Note: the PDK is modified. The flow below ran on IHP SG13G2 with a modified .lib file, in which the cells' delays, pin capacitances and power were randomly rescaled. The results are therefore not those of the original IHP SG13G2. The other PDK files (.lef, .gds, wire RC) are unchanged.

[config.mk]
export PLATFORM = ihp-sg13g2
export DESIGN_NAME = rn_axi_bridge
export DESIGN_NICKNAME = d
export VERILOG_FILES = /design/src/rtl/rn_axi_bridge.sv
export SDC_FILE = /design/constraint.sdc
export NUM_CORES = 1
export LEC_CHECK = 0
export BUFFER_PORTS_ARGS = -buffer_cell sg13g2_buf_2
export CORE_AREA = 20 20 224 227
export CTS_BUF_LIST = sg13g2_buf_8
export DETAILED_ROUTE_END_ITERATION = 8
export DIE_AREA = 0 0 244 247
export LIB_FILES = /design/modified/sg13g2_stdcell_typ_1p20V_25C.lib
export PLACE_DENSITY_LB_ADDON = 0.2
export SYNTH_ARGS = -nofsm -noshare
export SYNTH_HDL_FRONTEND = slang
export SYNTH_SLANG_ARGS = --single-unit
[constraint.sdc]
create_clock -name clk -period 1.85 [get_ports clk]
set_input_delay 0.4625 -clock clk [delete_from_list [all_inputs] [get_ports clk]]
set_output_delay 0.4625 -clock clk [all_outputs]
set_load 0.01 [all_outputs]
[src/rtl/rn_axi_bridge.sv]
// rtl/rn_axi_bridge.sv - AXI request-node bridge packing AW/W/AR into NoC flits and unpacking B/R
//
// Ports:
//   clk, rst_n                      clock, asynchronous active-low reset
//   AW*/W*/B*/AR*/R*                AXI slave-side channels from the master
//   aw_valid/aw_ready, aw_payload,  NoC AW request flit (registered, one-entry stage)
//     aw_tgtid, aw_srcid
//   w_valid/w_ready, w_head,        NoC W data flits (combinational, ordered behind AW)
//     w_tail, w_payload, w_tgtid, w_srcid
//   b_valid/b_ready, b_payload      NoC B response flit
//   ar_valid/ar_ready, ar_payload,  NoC AR request flit (registered, one-entry stage)
//     ar_tgtid, ar_srcid
//   r_valid/r_ready, r_head,        NoC R response flits
//     r_tail, r_payload

module rn_axi_bridge #(
    parameter logic [1:0] SRC_ID  = 2'd0,
    parameter int         TGT_BIT = 29,
    parameter int         MAX_WR  = 16,
    parameter int         MAX_RD  = 8
) (
    input  logic        clk,
    input  logic        rst_n,
    input  logic        AWVALID,
    output logic        AWREADY,
    input  logic [10:0] AWID,
    input  logic [31:0] AWADDR,
    input  logic [7:0]  AWLEN,
    input  logic [2:0]  AWSIZE,
    input  logic [1:0]  AWBURST,
    input  logic        WVALID,
    output logic        WREADY,
    input  logic [63:0] WDATA,
    input  logic [7:0]  WSTRB,
    input  logic        WLAST,
    output logic        BVALID,
    input  logic        BREADY,
    output logic [10:0] BID,
    output logic [1:0]  BRESP,
    input  logic        ARVALID,
    output logic        ARREADY,
    input  logic [10:0] ARID,
    input  logic [31:0] ARADDR,
    input  logic [7:0]  ARLEN,
    input  logic [2:0]  ARSIZE,
    input  logic [1:0]  ARBURST,
    output logic        RVALID,
    input  logic        RREADY,
    output logic [10:0] RID,
    output logic [63:0] RDATA,
    output logic [1:0]  RRESP,
    output logic        RLAST,
    output logic        aw_valid,
    input  logic        aw_ready,
    output logic [81:0] aw_payload,
    output logic        aw_tgtid,
    output logic [1:0]  aw_srcid,
    output logic        w_valid,
    input  logic        w_ready,
    output logic        w_head,
    output logic        w_tail,
    output logic [81:0] w_payload,
    output logic        w_tgtid,
    output logic [1:0]  w_srcid,
    input  logic        b_valid,
    output logic        b_ready,
    input  logic [81:0] b_payload,
    output logic        ar_valid,
    input  logic        ar_ready,
    output logic [81:0] ar_payload,
    output logic        ar_tgtid,
    output logic [1:0]  ar_srcid,
    input  logic        r_valid,
    output logic        r_ready,
    input  logic        r_head,
    input  logic        r_tail,
    input  logic [81:0] r_payload
);

    localparam int WCW = $clog2(MAX_WR + 1);
    localparam int RCW = $clog2(MAX_RD + 1);
    localparam int PW  = (MAX_WR > 1) ? $clog2(MAX_WR) : 1;
    localparam logic [WCW-1:0] WR_LIMIT = WCW'(MAX_WR);
    localparam logic [RCW-1:0] RD_LIMIT = RCW'(MAX_RD);
    localparam logic [PW-1:0]  PTR_LAST = PW'(MAX_WR - 1);

    logic [WCW-1:0]    wr_cnt;
    logic [RCW-1:0]    rd_cnt;

    logic              aw_full;
    logic [81:0]       aw_payload_q;
    logic              aw_tgtid_q;
    logic              ar_full;
    logic [81:0]       ar_payload_q;
    logic              ar_tgtid_q;

    // AW-info FIFO: one target-id bit per accepted write, consumed by the W path
    logic [MAX_WR-1:0] fifo_mem;
    logic [PW-1:0]     fifo_rd;
    logic [PW-1:0]     fifo_wr;
    logic [WCW-1:0]    fifo_cnt;
    logic              fifo_full;
    logic              fifo_nonempty;

    logic              w_first;

    logic              aw_hs;
    logic              ar_hs;
    logic              w_hs;
    logic              fifo_pop;
    logic              b_hs;
    logic              r_last_hs;

    assign fifo_full     = (fifo_cnt == WR_LIMIT);
    assign fifo_nonempty = (fifo_cnt != '0);

    // Decisions use registered counts, so a drain in the same cycle does not reopen READY
    assign AWREADY = (wr_cnt != WR_LIMIT) && !fifo_full && (!aw_full || aw_ready);
    assign ARREADY = (rd_cnt != RD_LIMIT) && (!ar_full || ar_ready);

    assign aw_hs     = AWVALID && AWREADY;
    assign ar_hs     = ARVALID && ARREADY;
    assign w_hs      = WVALID && WREADY;
    assign fifo_pop  = w_hs && WLAST;
    assign b_hs      = BVALID && BREADY;
    assign r_last_hs = RVALID && RREADY && r_tail;

    assign aw_valid   = aw_full;
    assign aw_payload = aw_payload_q;
    assign aw_tgtid   = aw_tgtid_q;
    assign aw_srcid   = SRC_ID;
    assign ar_valid   = ar_full;
    assign ar_payload = ar_payload_q;
    assign ar_tgtid   = ar_tgtid_q;
    assign ar_srcid   = SRC_ID;

    // W beats are held off until their AW has been recorded in the FIFO
    assign w_valid   = WVALID && fifo_nonempty;
    assign WREADY    = w_ready && fifo_nonempty;
    assign w_head    = w_first;
    assign w_tail    = WLAST;
    assign w_payload = {10'b0, WSTRB, WDATA};
    assign w_tgtid   = fifo_mem[fifo_rd];
    assign w_srcid   = SRC_ID;

    assign BVALID  = b_valid;
    assign b_ready = BREADY;
    assign BID     = b_payload[10:0];
    assign BRESP   = b_payload[12:11];

    assign RVALID  = r_valid;
    assign r_ready = RREADY;
    assign RID     = r_payload[10:0];
    assign RDATA   = r_payload[74:11];
    assign RRESP   = r_payload[76:75];
    assign RLAST   = r_tail;

    logic unused_bits;
    assign unused_bits = ^{b_payload[81:13], r_payload[81:77], r_head};

    always_ff @(posedge clk or negedge rst_n) begin
        if (!rst_n) begin
            aw_full      <= 1'b0;
            aw_payload_q <= '0;
            aw_tgtid_q   <= 1'b0;
        end else if (aw_hs) begin
            aw_full      <= 1'b1;
            aw_payload_q <= {22'b0, AWBURST, AWSIZE, AWLEN, 4'b0, AWADDR, AWID};
            aw_tgtid_q   <= AWADDR[TGT_BIT];
        end else if (aw_ready) begin
            aw_full      <= 1'b0;
        end
    end

    always_ff @(posedge clk or negedge rst_n) begin
        if (!rst_n) begin
            ar_full      <= 1'b0;
            ar_payload_q <= '0;
            ar_tgtid_q   <= 1'b0;
        end else if (ar_hs) begin
            ar_full      <= 1'b1;
            ar_payload_q <= {22'b0, ARBURST, ARSIZE, ARLEN, 4'b0, ARADDR, ARID};
            ar_tgtid_q   <= ARADDR[TGT_BIT];
        end else if (ar_ready) begin
            ar_full      <= 1'b0;
        end
    end

    always_ff @(posedge clk or negedge rst_n) begin
        if (!rst_n) begin
            wr_cnt <= '0;
        end else if (aw_hs && !b_hs) begin
            wr_cnt <= wr_cnt + 1'b1;
        end else if (b_hs && !aw_hs && (wr_cnt != '0)) begin
            wr_cnt <= wr_cnt - 1'b1;
        end
    end

    always_ff @(posedge clk or negedge rst_n) begin
        if (!rst_n) begin
            rd_cnt <= '0;
        end else if (ar_hs && !r_last_hs) begin
            rd_cnt <= rd_cnt + 1'b1;
        end else if (r_last_hs && !ar_hs && (rd_cnt != '0)) begin
            rd_cnt <= rd_cnt - 1'b1;
        end
    end

    always_ff @(posedge clk or negedge rst_n) begin
        if (!rst_n) begin
            fifo_mem <= '0;
            fifo_wr  <= '0;
            fifo_rd  <= '0;
            fifo_cnt <= '0;
        end else begin
            if (aw_hs) begin
                fifo_mem[fifo_wr] <= AWADDR[TGT_BIT];
                fifo_wr           <= (fifo_wr == PTR_LAST) ? '0 : fifo_wr + 1'b1;
            end
            if (fifo_pop) begin
                fifo_rd <= (fifo_rd == PTR_LAST) ? '0 : fifo_rd + 1'b1;
            end
            if (aw_hs && !fifo_pop) begin
                fifo_cnt <= fifo_cnt + 1'b1;
            end else if (fifo_pop && !aw_hs) begin
                fifo_cnt <= fifo_cnt - 1'b1;
            end
        end
    end

    // Head marker: set at reset and after each burst's last beat, cleared by any beat
    always_ff @(posedge clk or negedge rst_n) begin
        if (!rst_n) begin
            w_first <= 1'b1;
        end else if (w_hs) begin
            w_first <= WLAST;
        end
    end

endmodule

[ihp-sg13g2_excerpts/config.mk]
# Some lines of ihp-sg13g2/config.mk
# The design's config.mk overrides what is set with ?=.
export DONT_USE_CELLS += \
sg13g2_lgcp_1 \
sg13g2_sighold \
sg13g2_slgcp_1 \
sg13g2_dfrbp_2
export IO_PLACER_V ?= Metal2
export IO_PLACER_H ?= Metal3
export CORE_MARGIN ?= 17.5
export PLACE_DENSITY ?= 0.65
export MIN_ROUTING_LAYER    ?= Metal2
export MAX_ROUTING_LAYER    ?= Metal5
[ihp-sg13g2_excerpts/tech.lef]
# Some lines of ihp-sg13g2/lef/sg13g2_tech.lef
LAYER Metal2
  TYPE ROUTING ;
  DIRECTION VERTICAL ;
  PITCH 0.48 ;
  WIDTH 0.20 ;
END Metal2
LAYER Metal3
  TYPE ROUTING ;
  DIRECTION HORIZONTAL ;
  PITCH 0.42 ;
  WIDTH 0.20 ;
END Metal3
LAYER Metal4
  TYPE ROUTING ;
  DIRECTION VERTICAL ;
  PITCH 0.48 ;
  WIDTH 0.20 ;
END Metal4
LAYER Metal5
  TYPE ROUTING ;
  DIRECTION HORIZONTAL ;
  PITCH 0.42 ;
  WIDTH 0.20 ;
END Metal5
# Some lines of ihp-sg13g2/lef/sg13g2_stdcell.lef
SITE CoreSite
  CLASS CORE ;
  SIZE 0.48 BY 3.78 ;
END CoreSite
[ihp-sg13g2_excerpts/setRC.tcl]
# Some lines of ihp-sg13g2/setRC.tcl
# Resistance in kohm and capacitance in pF, per um of wire. Final timing uses extracted values instead.
set_layer_rc -layer Metal2 -resistance 2.53519E-03 -capacitance 1.69121E-04
set_layer_rc -layer Metal3 -resistance 1.54329E-03 -capacitance 1.82832E-04
set_layer_rc -layer Metal4 -resistance 6.31424E-04 -capacitance 1.66454E-04
set_layer_rc -layer Metal5 -resistance 6.84051E-04 -capacitance 8.57431E-05
set_wire_rc -signal -resistance 2.07259E-03 -capacitance 1.73072E-04
set_wire_rc -clock -resistance 2.48603E-03 -capacitance 1.44812E-04
[ihp-sg13g2_excerpts/modified/cells.lib]
/* modified .lib (not the original values) */
/* An excerpt, not the whole library; the values are the modified ones that the flow read. Cells:
   for some kinds of gate, the type with the most total area after synthesis of run 1. It also
   covers part of the worst setup path after layout of run 1. Delay tables are given for some arcs
   of that path, cut to the rows and columns near its slews and loads. Of an arc's conditions, only
   those that set its delay on the path are kept. The other tables are samples, cut to their first
   index points. Other cells, attributes and tables are omitted. */
/* /design/modified/sg13g2_stdcell_typ_1p20V_25C.lib (modified) */
library (sg13g2_stdcell_typ_1p20V_25C) {
  delay_model : table_lookup;
  capacitive_load_unit (1,pf);
  leakage_power_unit : "1pW";
  time_unit : "1ns";
  voltage_unit : "1V";
  nom_voltage : 1.2;
  power_lut_template (POWER_7x7ds1) {
    variable_1 : input_transition_time;
    variable_2 : total_output_net_capacitance;
  }
  lu_table_template (TIMING_DELAY_7x7ds1) {
    variable_1 : input_net_transition;
    variable_2 : total_output_net_capacitance;
  }
  power_lut_template (passive_POWER_7x1ds1) {
    variable_1 : input_transition_time;
  }
  cell (sg13g2_a21oi_1) {
    area : 9.072;
    cell_leakage_power : 76.6996;
    pin (Y) {
      direction : "output";
      function : "!((A1*A2)+B1)";
      timing () {
        related_pin : "A1";
        timing_sense : negative_unate;
        timing_type : combinational;
        cell_rise (TIMING_DELAY_7x7ds1) {
          index_1 ("0.0186, 0.0966");
          index_2 ("0.001, 0.0234");
          values ( \
            "0.0281461, 0.107222", \
            "0.0435887, 0.126697" \
          );
        }
      }
    }
    pin (A1) {
      direction : "input";
      capacitance : 0.00310434;
    }
    pin (A2) {
      direction : "input";
      capacitance : 0.00314097;
    }
    pin (B1) {
      direction : "input";
      capacitance : 0.00296464;
    }
  }
  cell (sg13g2_and2_1) {
    area : 9.072;
    cell_leakage_power : 111.464;
    pin (X) {
      direction : "output";
      function : "(A*B)";
      timing () {
        related_pin : "A";
        timing_sense : positive_unate;
        timing_type : combinational;
        cell_rise (TIMING_DELAY_7x7ds1) {
          index_1 ("0.0186, 0.0966, 0.174");
          index_2 ("0.001, 0.0234");
          values ( \
            "0.0391155, 0.0796984", \
            "0.0581074, 0.0992645", \
            "0.0705705, 0.112215" \
          );
        }
      }
    }
    pin (A) {
      direction : "input";
      capacitance : 0.00353416;
    }
    pin (B) {
      direction : "input";
      capacitance : 0.00352521;
    }
  }
  cell (sg13g2_buf_1) {
    area : 7.2576;
    cell_leakage_power : 82.7377;
    pin (X) {
      direction : "output";
      function : "A";
      internal_power () {
        related_pin : "A";
        rise_power (POWER_7x7ds1) {
          index_1 ("0.0186, 0.0966");
          index_2 ("0.001, 0.0234, 0.039");
          values ( \
            "0.00480011, 0.00514451, 0.00513567", \
            "0.00457216, 0.00485445, 0.00491896" \
          );
        }
      }
    }
    pin (A) {
      direction : "input";
      capacitance : 0.00285187;
    }
  }
  cell (sg13g2_buf_2) {
    area : 9.072;
    pin (X) {
      direction : "output";
      function : "A";
      timing () {
        related_pin : "A";
        timing_sense : positive_unate;
        timing_type : combinational;
        cell_fall (TIMING_DELAY_7x7ds1) {
          index_1 ("0.0186, 0.0966");
          index_2 ("0.001, 0.0468");
          values ( \
            "0.0671525, 0.134825", \
            "0.107062, 0.176164" \
          );
        }
      }
    }
    pin (A) {
      direction : "input";
      capacitance : 0.00330027;
    }
  }
  cell (sg13g2_dfrbpq_1) {
    area : 48.9888;
    cell_leakage_power : 239.943;
    pin (Q) {
      direction : "output";
      function : "IQ";
    }
    pin (CLK) {
      direction : "input";
      capacitance : 0.00299125;
      internal_power () {
        rise_power (passive_POWER_7x1ds1) {
          index_1 ("0.0186, 0.0966");
          values ( \
            "0.00751182, 0.00724914" \
          );
        }
      }
    }
    pin (D) {
      direction : "input";
      capacitance : 0.00153319;
    }
    pin (RESET_B) {
      direction : "input";
      capacitance : 0.00549359;
    }
    ff (IQ,IQN) {
      clear : "RESET_B'";
      clocked_on : "CLK";
      next_state : "D";
    }
  }
  cell (sg13g2_dfrbpq_2) {
    area : 50.8032;
    pin (Q) {
      direction : "output";
      function : "IQ";
      timing () {
        related_pin : "CLK";
        timing_sense : non_unate;
        timing_type : rising_edge;
        cell_rise (TIMING_DELAY_7x7ds1) {
          index_1 ("0.0186, 0.0966");
          index_2 ("0.0468, 0.078, 0.1296");
          values ( \
            "0.196181, 0.231899, 0.290618", \
            "0.226964, 0.262655, 0.321451" \
          );
        }
      }
    }
    pin (CLK) {
      direction : "input";
      capacitance : 0.00300138;
    }
    pin (D) {
      direction : "input";
      capacitance : 0.00153714;
    }
    pin (RESET_B) {
      direction : "input";
      capacitance : 0.00554118;
    }
    ff (IQ,IQN) {
      clear : "RESET_B'";
      clocked_on : "CLK";
      next_state : "D";
    }
  }
  cell (sg13g2_inv_1) {
    area : 5.4432;
    cell_leakage_power : 36.5419;
    pin (Y) {
      direction : "output";
      function : "!(A)";
      timing () {
        related_pin : "A";
        timing_sense : negative_unate;
        timing_type : combinational;
        cell_rise (TIMING_DELAY_7x7ds1) {
          index_1 ("0.0186, 0.0966");
          index_2 ("0.001, 0.0234, 0.039");
          values ( \
            "0.0162461, 0.0670686, 0.101228", \
            "0.0314684, 0.100629, 0.13615" \
          );
        }
      }
    }
    pin (A) {
      direction : "input";
      capacitance : 0.00384238;
    }
  }
  cell (sg13g2_mux2_1) {
    area : 18.144;
    cell_leakage_power : 162.584;
    pin (X) {
      direction : "output";
      function : "(!S*A0)+(S*A1)";
      timing () {
        related_pin : "A1";
        timing_sense : positive_unate;
        timing_type : combinational;
        cell_fall (TIMING_DELAY_7x7ds1) {
          index_1 ("0.0186, 0.0966");
          index_2 ("0.001, 0.0234");
          values ( \
            "0.100873, 0.178639", \
            "0.133822, 0.212614" \
          );
        }
      }
      internal_power () {
        related_pin : "S";
        rise_power (POWER_7x7ds1) {
          index_1 ("0.0186, 0.0966, 0.174");
          index_2 ("0.001, 0.0234");
          values ( \
            "0.00544606, 0.00567442", \
            "0.00539126, 0.00560804", \
            "0.00537254, 0.00554684" \
          );
        }
      }
    }
    pin (A0) {
      direction : "input";
      capacitance : 0.00411521;
    }
    pin (A1) {
      direction : "input";
      capacitance : 0.00426922;
    }
    pin (S) {
      direction : "input";
      capacitance : 0.00747446;
    }
  }
  cell (sg13g2_nand2_1) {
    area : 7.2576;
    cell_leakage_power : 66.6214;
    pin (Y) {
      direction : "output";
      function : "!(A*B)";
      timing () {
        related_pin : "B";
        timing_sense : negative_unate;
        timing_type : combinational;
        cell_rise (TIMING_DELAY_7x7ds1) {
          index_1 ("0.0186, 0.0966");
          index_2 ("0.001, 0.0234, 0.039");
          values ( \
            "0.0222424, 0.0757991, 0.11217", \
            "0.0438787, 0.112117, 0.149531" \
          );
        }
      }
    }
    pin (A) {
      direction : "input";
      capacitance : 0.00320338;
    }
    pin (B) {
      direction : "input";
      capacitance : 0.00330571;
    }
  }
  cell (sg13g2_nor2b_1) {
    area : 9.072;
    cell_leakage_power : 54.7084;
    pin (Y) {
      direction : "output";
      function : "!(A+!B_N)";
      timing () {
        related_pin : "A";
        timing_sense : negative_unate;
        timing_type : combinational;
        cell_rise (TIMING_DELAY_7x7ds1) {
          index_1 ("0.0186, 0.0966");
          index_2 ("0.001, 0.0234");
          values ( \
            "0.024019, 0.1143", \
            "0.0396128, 0.138285" \
          );
        }
      }
    }
    pin (A) {
      direction : "input";
      capacitance : 0.0032743;
    }
    pin (B_N) {
      direction : "input";
      capacitance : 0.00253784;
    }
  }
  cell (sg13g2_o21ai_1) {
    area : 9.072;
    cell_leakage_power : 67.1192;
    pin (Y) {
      direction : "output";
      function : "!((A1+A2)*B1)";
      timing () {
        related_pin : "B1";
        timing_sense : negative_unate;
        timing_type : combinational;
        when : "(!A1 * A2)";
        cell_fall (TIMING_DELAY_7x7ds1) {
          index_1 ("0.0186, 0.0966");
          index_2 ("0.001, 0.0234");
          values ( \
            "0.0296165, 0.121658", \
            "0.0497791, 0.159958" \
          );
        }
      }
    }
    pin (A1) {
      direction : "input";
      capacitance : 0.00488875;
    }
    pin (A2) {
      direction : "input";
      capacitance : 0.00484387;
    }
    pin (B1) {
      direction : "input";
      capacitance : 0.00465396;
    }
  }
  cell (sg13g2_or4_1) {
    area : 14.5152;
    cell_leakage_power : 57.0901;
    pin (X) {
      direction : "output";
      function : "(A+B+C+D)";
      timing () {
        related_pin : "A";
        timing_sense : positive_unate;
        timing_type : combinational;
        cell_rise (TIMING_DELAY_7x7ds1) {
          index_1 ("0.0186, 0.0966");
          index_2 ("0.001, 0.0234, 0.039");
          values ( \
            "0.055391, 0.112497, 0.148728", \
            "0.0907166, 0.147697, 0.183941" \
          );
        }
      }
    }
    pin (A) {
      direction : "input";
      capacitance : 0.00263961;
    }
    pin (B) {
      direction : "input";
      capacitance : 0.00254709;
    }
    pin (C) {
      direction : "input";
      capacitance : 0.00251368;
    }
    pin (D) {
      direction : "input";
      capacitance : 0.00242994;
    }
  }
  cell (sg13g2_tielo) {
    area : 7.2576;
    cell_leakage_power : 43.386;
    pin (L_LO) {
      direction : "output";
      function : "0";
    }
  }
  cell (sg13g2_xnor2_1) {
    area : 14.5152;
    cell_leakage_power : 124.651;
    pin (Y) {
      direction : "output";
      function : "!(A^B)";
      timing () {
        related_pin : "A";
        timing_sense : non_unate;
        timing_type : combinational;
        cell_rise (TIMING_DELAY_7x7ds1) {
          index_1 ("0.0186, 0.0966");
          index_2 ("0.001, 0.0234");
          values ( \
            "0.0369893, 0.126762", \
            "0.0557177, 0.148636" \
          );
        }
      }
    }
    pin (A) {
      direction : "input";
      capacitance : 0.00781429;
    }
    pin (B) {
      direction : "input";
      capacitance : 0.00707275;
    }
  }
}
Results with the modified .lib:
# Use of the excerpt's cells after synthesis of run 1
synth_cell_usage:
  columns: ["lib_cell", "n", "area_um2"]
  rows:
  - ["dfrbpq_1", 153, 7495.3]
  - ["mux2_1", 129, 2340.6]
  - ["buf_1", 246, 1785.4]
  - ["xnor2_1", 14, 203.2]
  - ["nand2_1", 19, 137.9]
  - ["a21oi_1", 12, 108.9]
  - ["and2_1", 9, 81.6]
  - ["inv_1", 15, 81.6]
  - ["nor2b_1", 9, 81.6]
  - ["o21ai_1", 8, 72.6]
  - ["buf_2", 7, 63.5]
  - ["or4_1", 1, 14.5]
  - ["tielo", 1, 7.3]
  - ["types not in the excerpt (20)", 84, 1255.3]
  - ["all cells", 707, 13729.3]

# Slew, load and delay along the final worst setup path of run 1
# With extracted wires. A load is pins plus wire; the timer also models wire resistance, so a delay can differ from the table's value at that load.
layout_path_start:
  kind: "register to output"
  launch_clk_at_ns: 0.3590
layout_arcs:
  columns: ["lib_cell", "pins", "edges", "wire_delay_in_ns", "input_transition_ns", "load_pF", "arc_delay_ns"]
  rows:
  - ["dfrbpq_2", "CLK->Q", "rise->rise", 0.0000, 0.0296, 0.0942, 0.2532]
  - ["mux4_1", "S0->X", "rise->fall", 0.0018, 0.1611, 0.0066, 0.2866]
  - ["mux2_1", "A1->X", "fall->fall", 0.0001, 0.0510, 0.0048, 0.1278]
  - ["nand2_1", "B->Y", "fall->rise", 0.0000, 0.0415, 0.0057, 0.0406]
  - ["o21ai_1", "B1->Y", "rise->fall", 0.0000, 0.0331, 0.0052, 0.0513]
  - ["buf_2", "A->X", "fall->fall", 0.0001, 0.0519, 0.0189, 0.1107]
layout_capture:
  arrival_ns: 1.2317
  required_ns: 1.3875
  path_slack_ns: 0.1558

Results with the modified .lib:
==> results of run 1 <==
[layout make-up]
type	count	area (um^2)	share of cell area (%)
multi-input combinational	272	3930	24.4
tie	68	494	3.06
sequential	153	7500	46.5
timing repair buffer	315	2910	18.1
inverter	15	81.6	0.507
clock buffer	49	1160	7.17
clock inverter	7	38.1	0.237
[layout by cell type (no fill, tap or decap), types with 10 or more instances in the layout]
| master | n |
|---|---|
| sg13g2_buf_8 | 55 |
| sg13g2_buf_2 | 272 |
| sg13g2_tielo | 68 |
| sg13g2_dfrbpq_1 | 152 |
| sg13g2_nand2_1 | 19 |
| sg13g2_mux2_1 | 129 |
| sg13g2_buf_1 | 32 |
| sg13g2_nor2_1 | 10 |
| sg13g2_inv_1 | 22 |
| sg13g2_a21oi_1 | 12 |
| sg13g2_xnor2_1 | 14 |
[worst max-delay path by stage]
| stage | end | slack [ns] | cells past startpoint |
|---|---|---|---|
| final | w_tgtid | 0.16 | 5 |
| after global placement | aw_payload[3] | 0.35 | 7 |
| after detailed placement | aw_payload[54] | 0.33 | 7 |
| after floorplan | w_tgtid | 0.56 | 5 |
| after CTS | w_tgtid | 0.11 | 5 |
| after global routing | w_tgtid | 0.05 | 5 |
[cell families after synthesis]
logic type / after synthesis
mux: 133
other cells: 1
compound gates: 39
xor+xnor: 16
simple gates: 84
flops: 153
buf+inv: 281
[worst register-to-register path: stages (launching register included)]
cell and delay [ns]:
sg13g2_dfrbpq_1 0.19, sg13g2_nor4_2 0.20, sg13g2_a22oi_1 0.14, sg13g2_and2_2 0.12
sg13g2_buf_8 0.12, sg13g2_buf_2 0.18, sg13g2_mux2_1 0.18
[routing by layer]
metal   vias to the layer above  global-route usage, %  part of all wire, %
Metal2                     2421                   15.9                   45
Metal5                        -                  0.355                  1.2
Metal3                      164                   13.4                   46
Metal1                     2538                      -                    -
Metal4                       12                   2.80                  7.8
[power breakdown]
part           total, mW  internal (mW)  switching, mW
registers           4.44           3.89          0.551
clock network       2.79           1.63           1.15
logic               1.92          0.879           1.04
[state kept, by name, indices dropped and copies added (netlist names)]
signal / count
ar_payload: 56
wr_cnt: 5
fifo_cnt: 5
aw_payload: 56
w_head: 1
aw_valid: 1
fifo_wr: 4
rd_cnt: 4
fifo_mem: 16
fifo_rd: 4
ar_valid: 1
[per-stage QoR]
stage                     power (mW)  cell area (um^2)  util [%]  setup WS [ns]  hold WS, ns
after floorplan                 5.69             14200         -          0.564        0.200
after global placement          6.40             14900      35.9          0.347        0.214
after detailed placement        6.41             14900      35.9          0.333        0.215
after CTS                       9.26             16100      38.8          0.109        0.223
after global routing            9.67             16100      38.8         0.0531        0.226
final                           9.15             16100      38.8          0.156        0.222
==> results.env, run 1 <==
TIMING.SETUP.TNS_NS=0
SYNTH_FF_TYPE='sg13g2_dfrbpq_1'
INITIAL_ANTENNA_VIOLATION_COUNT=0
STATIC_LEAKAGE_nW=1250
INSERTEDDIODECOUNT=0
ROOT_BUFFER='sg13g2_buf_8'
YS_FF_LATCH=153
CELL_AREA_SYNTH_UM2=13700
HOLDCRITSTARTPOINT='w_head'
INITIALDRTVIOLATIONCOUNT=212
POWER_DENSITY_nW_PER_UM2=568
CRITICAL_PATH.CELL_CHAIN='mux4_1, mux2_1, nand2_1, o21ai_1, buf_2'
SYNTH.MOST_COMMON_CELL='sg13g2_buf_1'
CTSHOLDBUFFERS=0
FIRST_PASS_GRT_WIRE_LENGTH_UM=51500
TIGHTEST_SLEW_NS=0.259
CORE_AREA_UM2=41500
WORSTHOLDENDPOINT='w_head'
CLOCK_PIN_SLEW_ON_THE_WORST_SETUP_AND_HOLD_PATHS_NS=0.03
MOST_AREA_CONSUMING_CELLS_AFTER_SYNTHESIS='sg13g2_dfrbpq_1, sg13g2_mux2_1, sg13g2_buf_1'
METAL3WIRELENGTH_UM=17100
HP-CLASS='reg -> reg'
DESIGN.PORTCOUNT=721
LAYOUT-DRIVE-GT1-SHARE_PCT=38.1
CTS_BUFFERS=49
AREA_ADDED_BETWEEN_SYNTHESIS_AND_FINISH_PCT=17.3
PATH_BUF_INV=1
CRIT_PATH_MAX_FANOUT=8
CTS_TREE='done'
GR-TOTAL-OVERFLOW=0
DRV_FANOUT=1
SYNTHDOMINANTAREACELLTYPE='sg13g2_dfrbpq_1'
DIE_WIDTH_UM=244
CRITPATHTOPFAMILY='multiplexers'
DIE_Y_UM=247
END_KIND='output pin'
SYNTH_XOR_AREA_SHARE_PCT=1.69
YOSYSUNIQUECELLTYPES=33
POST-ROUTE-DRC-COUNT=0
PLACEMENT.IO_BUFFERS=253
CPPEAKSTAGEDELAY_NS=0.29
GP_CONGESTION=0.650
WIRELENGTH_METAL2_UM=16900
DRT_PASS1_ITERATIONS=4
METAL4WIRELENGTH_UM=2930
CTS_RESIZED=1
WORSTSETUPSTARTPOINT='fifo_rd[0]'
MAX-CAP-VIOLATIONS=0
SYNTH_TOP_AREA_SHARE_PCT=54.6
SYNTH_COMB_AREA_LEADER='multiplexers'
DIE-AREA_UM2=60300
FIN_CRIT_SH_PCT=91.6
WORSTSKEWPAIRLATENCY_NS=0.36
CLOCK_TREE.BUFFER_DEPTH=3
POST_SYNTH_AND_OR_NAND_NOR_AREA_FRACTION_PCT=5.74
FMAX_MHz=590
INITIAL_UTILIZATION_PCT=33.0
GRT_START_MAX_NET_PINS=17
MUXSHAREOFSYNTHAREA_PCT=18.2
CTS.HTREE.LEVELS=5
PLACE_INST=823
WELL_TAPS=0
FINALCLOCKSKEW_NS=0.00730
REG2REG_DEPTH=6
ANTENNA_VIOLATING_NETS_POST_ROUTE=0
RSZ_0062_RAISED_AFTER_GLOBAL_ROUTING='no'
FILLCELLCOUNT=2587
SHARE_OF_SYNTHESIZED_AREA_OCCUPIED_BY_FLIP_FLOPS_AND_LATCHES_PCT=54.6
FF2FF_SETUP_SLACK_NS=0.63
RELSLEWSLACK_PCT=89.7
YS_WARN_COUNT=1
SYNTH_COMMON_CELLS='sg13g2_buf_1, sg13g2_dfrbpq_1, sg13g2_mux2_1'
NNETSFINAL=1237
VIAS_PER_CELL=5.84
AVGROUTEDWIREPERCELL_UM=42.5
CRIT-REG2REG-LAUNCH='fifo_cnt[0]'
GRT.TOTAL_USAGE_PCT=8.00
ENDPOINT_OF_THE_WORST_SLACK_REG_TO_REG_TIMING_PATH='aw_payload[27]'
CTS_SINKS=153
FINALHOLDVIOLATIONS=0
STARTPOINT_TYPE='flip-flop'
MAX-VDD-IR-DROP_uV=6340
WORST_EP_REQUIRED_NS=1.39
POST-CTS-SETUP-BUFFERS=0
FIN_CRIT_NS=1.69
TIMING_WORST_SETUP_PATH_TYPE='reg -> out'
FINALSETUPVIOLCOUNT=0
TOTALWIRELENGTH_UM=37400
DETAILROUTE.VIA_COUNT=5135
SYNTH_COMPOUND_GATE_AREA_SHARE_PCT=3.04
VIOLATIONS_IN_THE_FINAL_REPORTS='max-fanout violations'
TIMING.CRITICAL_PATH.SLOWEST_STAGE_CELL='sg13g2_mux4_1'
CP_DATA_ARRIVAL_TIME_NS=1.23
SYN-INSTANCE-COUNT=707
WORSTHOLDPATHCELLS=2
STATUS='complete, but fails checks'
FINAL_SLEW_VIOL_COUNT=0
PLACEMENT_ROWS=54
STDCELL_COUNT=879
DPL.HPWL_UM=30600
SYNTH_AREA_PER_CELL_UM2=19.4
FIRST_GLOBAL_VIAS=5871
Power figures use the tool's default switching activity.
==> run 2, diff against run 1 <==
--- a/config.mk
+++ b/config.mk
@@ -12,6 +12,8 @@
 export DIE_AREA = 0 0 244 247
 export LIB_FILES = /design/modified/sg13g2_stdcell_typ_1p20V_25C.lib
 export PLACE_DENSITY_LB_ADDON = 0.2
+export RECOVER_POWER = 100
+export SETUP_SLACK_MARGIN = 0.4
 export SYNTH_ARGS = -nofsm -noshare
 export SYNTH_HDL_FRONTEND = slang
 export SYNTH_SLANG_ARGS = --single-unit
Results with the modified .lib:
==> results.env, run 2 (synthesis results as in run 1) <==
STATUS='complete, but fails checks'
VIOLATIONS_IN_THE_FINAL_REPORTS='max-fanout violations'
FINALCLOCKSKEW_NS=0.00842
TOTALWIRELENGTH_UM=37500
DPL.HPWL_UM=30600
STDCELL_COUNT=890
RELSLEWSLACK_PCT=85.6
MAX-CAP-VIOLATIONS=0
WIRELENGTH_METAL2_UM=16800
DETAILROUTE.VIA_COUNT=5144
DIE_WIDTH_UM=244
GRT.TOTAL_USAGE_PCT=8.01
FIN_CRIT_NS=1.66
VIAS_PER_CELL=5.78
DRT_PASS1_ITERATIONS=4
HP-CLASS='reg -> reg'
INSERTEDDIODECOUNT=0
INITIAL_ANTENNA_VIOLATION_COUNT=0
FINALSETUPVIOLCOUNT=0
RSZ_0062_RAISED_AFTER_GLOBAL_ROUTING='yes'
CPPEAKSTAGEDELAY_NS=0.36
CLOCK_TREE.BUFFER_DEPTH=3
WORST_EP_REQUIRED_NS=2.11
MAX-VDD-IR-DROP_uV=25200
FINALHOLDVIOLATIONS=0
WELL_TAPS=0
LAYOUT_COMMONEST_CELL='sg13g2_buf_1'
STARTPOINT_TYPE='flip-flop'
CP_DATA_ARRIVAL_TIME_NS=1.93
AVGROUTEDWIREPERCELL_UM=42.1
MOST-COMMON-LAYOUT-CELLS='sg13g2_buf_1, sg13g2_dfrbpq_1, sg13g2_mux2_1, sg13g2_buf_2, sg13g2_tielo'
CRIT_PATH_MAX_FANOUT=8
METAL4WIRELENGTH_UM=3010
STATIC_LEAKAGE_nW=1250
END_KIND='flip-flop'
HOLDCRITSTARTPOINT='w_head'
FIRST_GLOBAL_VIAS=5903
INITIAL_UTILIZATION_PCT=33.0
PLACE_INST=823
GRT_START_MAX_NET_PINS=17
LAYOUT-DRIVE-GT1-SHARE_PCT=20.8
FIRST_PASS_GRT_WIRE_LENGTH_UM=51600
DIE-AREA_UM2=60300
TIMING_WORST_SETUP_PATH_TYPE='reg -> reg'
CTS_TREE='done'
CTS_BUFFERS=49
DESIGN.PORTCOUNT=721
WORST_PATH_MOST_REPEATED_CELL='sg13g2_buf_1'
CTS_SINKS=153
WORSTSETUPSTARTPOINT='wr_cnt[0]'
FILLCELLCOUNT=2633
INITIALDRTVIOLATIONCOUNT=200
DIE_Y_UM=247
REPORT.POWER.TOTAL_mW=9.06
FIN_CRIT_SH_PCT=90.0
GP_CONGESTION=0.650
CORE_AREA_UM2=41500
NNETSFINAL=1248
ANTENNA_VIOLATING_NETS_POST_ROUTE=0
PLACEMENT_ROWS=54
GR-TOTAL-OVERFLOW=0
FINAL_SLEW_VIOL_COUNT=0
PLACEMENT.IO_BUFFERS=253
CRIT-REG2REG-LAUNCH='wr_cnt[0]'
FMAX_MHz=601
TIMING.CRITICAL_PATH.SLOWEST_STAGE_CELL='sg13g2_buf_1'
AREA_ADDED_BETWEEN_SYNTHESIS_AND_FINISH_PCT=15.2
ROOT_BUFFER='sg13g2_buf_8'
DRV_FANOUT=1
TIGHTEST_SLEW_NS=0.361
TIMING.SETUP.TNS_NS=0
CTS.HTREE.LEVELS=5
CLOCK_PIN_SLEW_ON_THE_WORST_SETUP_AND_HOLD_PATHS_NS=0.03
METAL3WIRELENGTH_UM=17200
CRITICAL_PATH.CELL_CHAIN='nor4_1, a22oi_1, buf_1, and2_1, buf_1, buf_1, mux2_1'
WORSTSKEWPAIRLATENCY_NS=0.36
POWER_DENSITY_nW_PER_UM2=573
POST-ROUTE-DRC-COUNT=0
[run 2: path summary, 6_finish.rpt]
| check | endpoint | cells past startpoint | slack [ns] |
|---|---|---|---|
| min in group asynchronous | ar_payload[34] | 1 | 0.53 |
| worst min-delay path | w_head | 2 | 0.22 |
| worst min register to register | w_head | 2 | 0.22 |
| worst max-delay path | aw_payload[2] | 7 | 0.19 |
| worst max register to register | aw_payload[2] | 7 | 0.19 |
| max in group asynchronous | wr_cnt[1] | 4 | 0.43 |
[run 2: layout make-up]
class / instances / area, um^2 / share of cell area (%)
clock buffers: 49 / 1160 / 7.31
clock inverters: 7 / 38.1 / 0.241
inverters: 15 / 81.6 / 0.516
multi-input cells: 272 / 3920 / 24.8
flip-flops and latches: 153 / 7500 / 47.4
tie cells: 68 / 494 / 3.12
repair buffers: 326 / 2620 / 16.5
[run 2: worst max-delay path, delay by kind of cell (launching register included)]
| kind | cells | cell delay, ns |
|---|---|---|
| flip-flops | 1 | 0.21 |
| multiplexers | 1 | 0.24 |
| AND/OR/NAND/NOR | 2 | 0.22 |
| AO/OA/AOI/OAI | 1 | 0.07 |
| buffers and inverters | 3 | 0.82 |
[run 2: routing by layer]
metal | track usage (%) | up-vias | share of wire, %
Metal1 | - | 2558 | -
Metal5 | 0.355 | - | 1.2
Metal3 | 13.4 | 167 | 46
Metal2 | 15.9 | 2409 | 45
Metal4 | 2.80 | 10 | 8.0
[run 2: where the power goes]
| part | total (mW) | internal [mW] | switching (mW) |
|---|---|---|---|
| logic | 1.87 | 0.790 | 1.08 |
| registers | 4.41 | 3.89 | 0.518 |
| clock network | 2.79 | 1.63 | 1.15 |
[run 2: what timing repair did]
action                     in CTS  in global routing
gates resized for setup         1                  8
setup endpoints to repair       2                  5
pin swaps                       2                  1
hold buffers                    0                  0
setup buffers                   5                  6
[run 2: metrics by stage]
step	hold slack [ns]	util (%)	area [um^2]	worst slack [ns]
after floorplan	0.200	-	14200	0.564
final	0.222	38.1	15800	0.185
after CTS	0.223	38.9	16100	0.141
after detailed placement	0.215	35.9	14900	0.333
after global placement	0.214	35.9	14900	0.347
after global routing	0.226	38.1	15800	0.0481
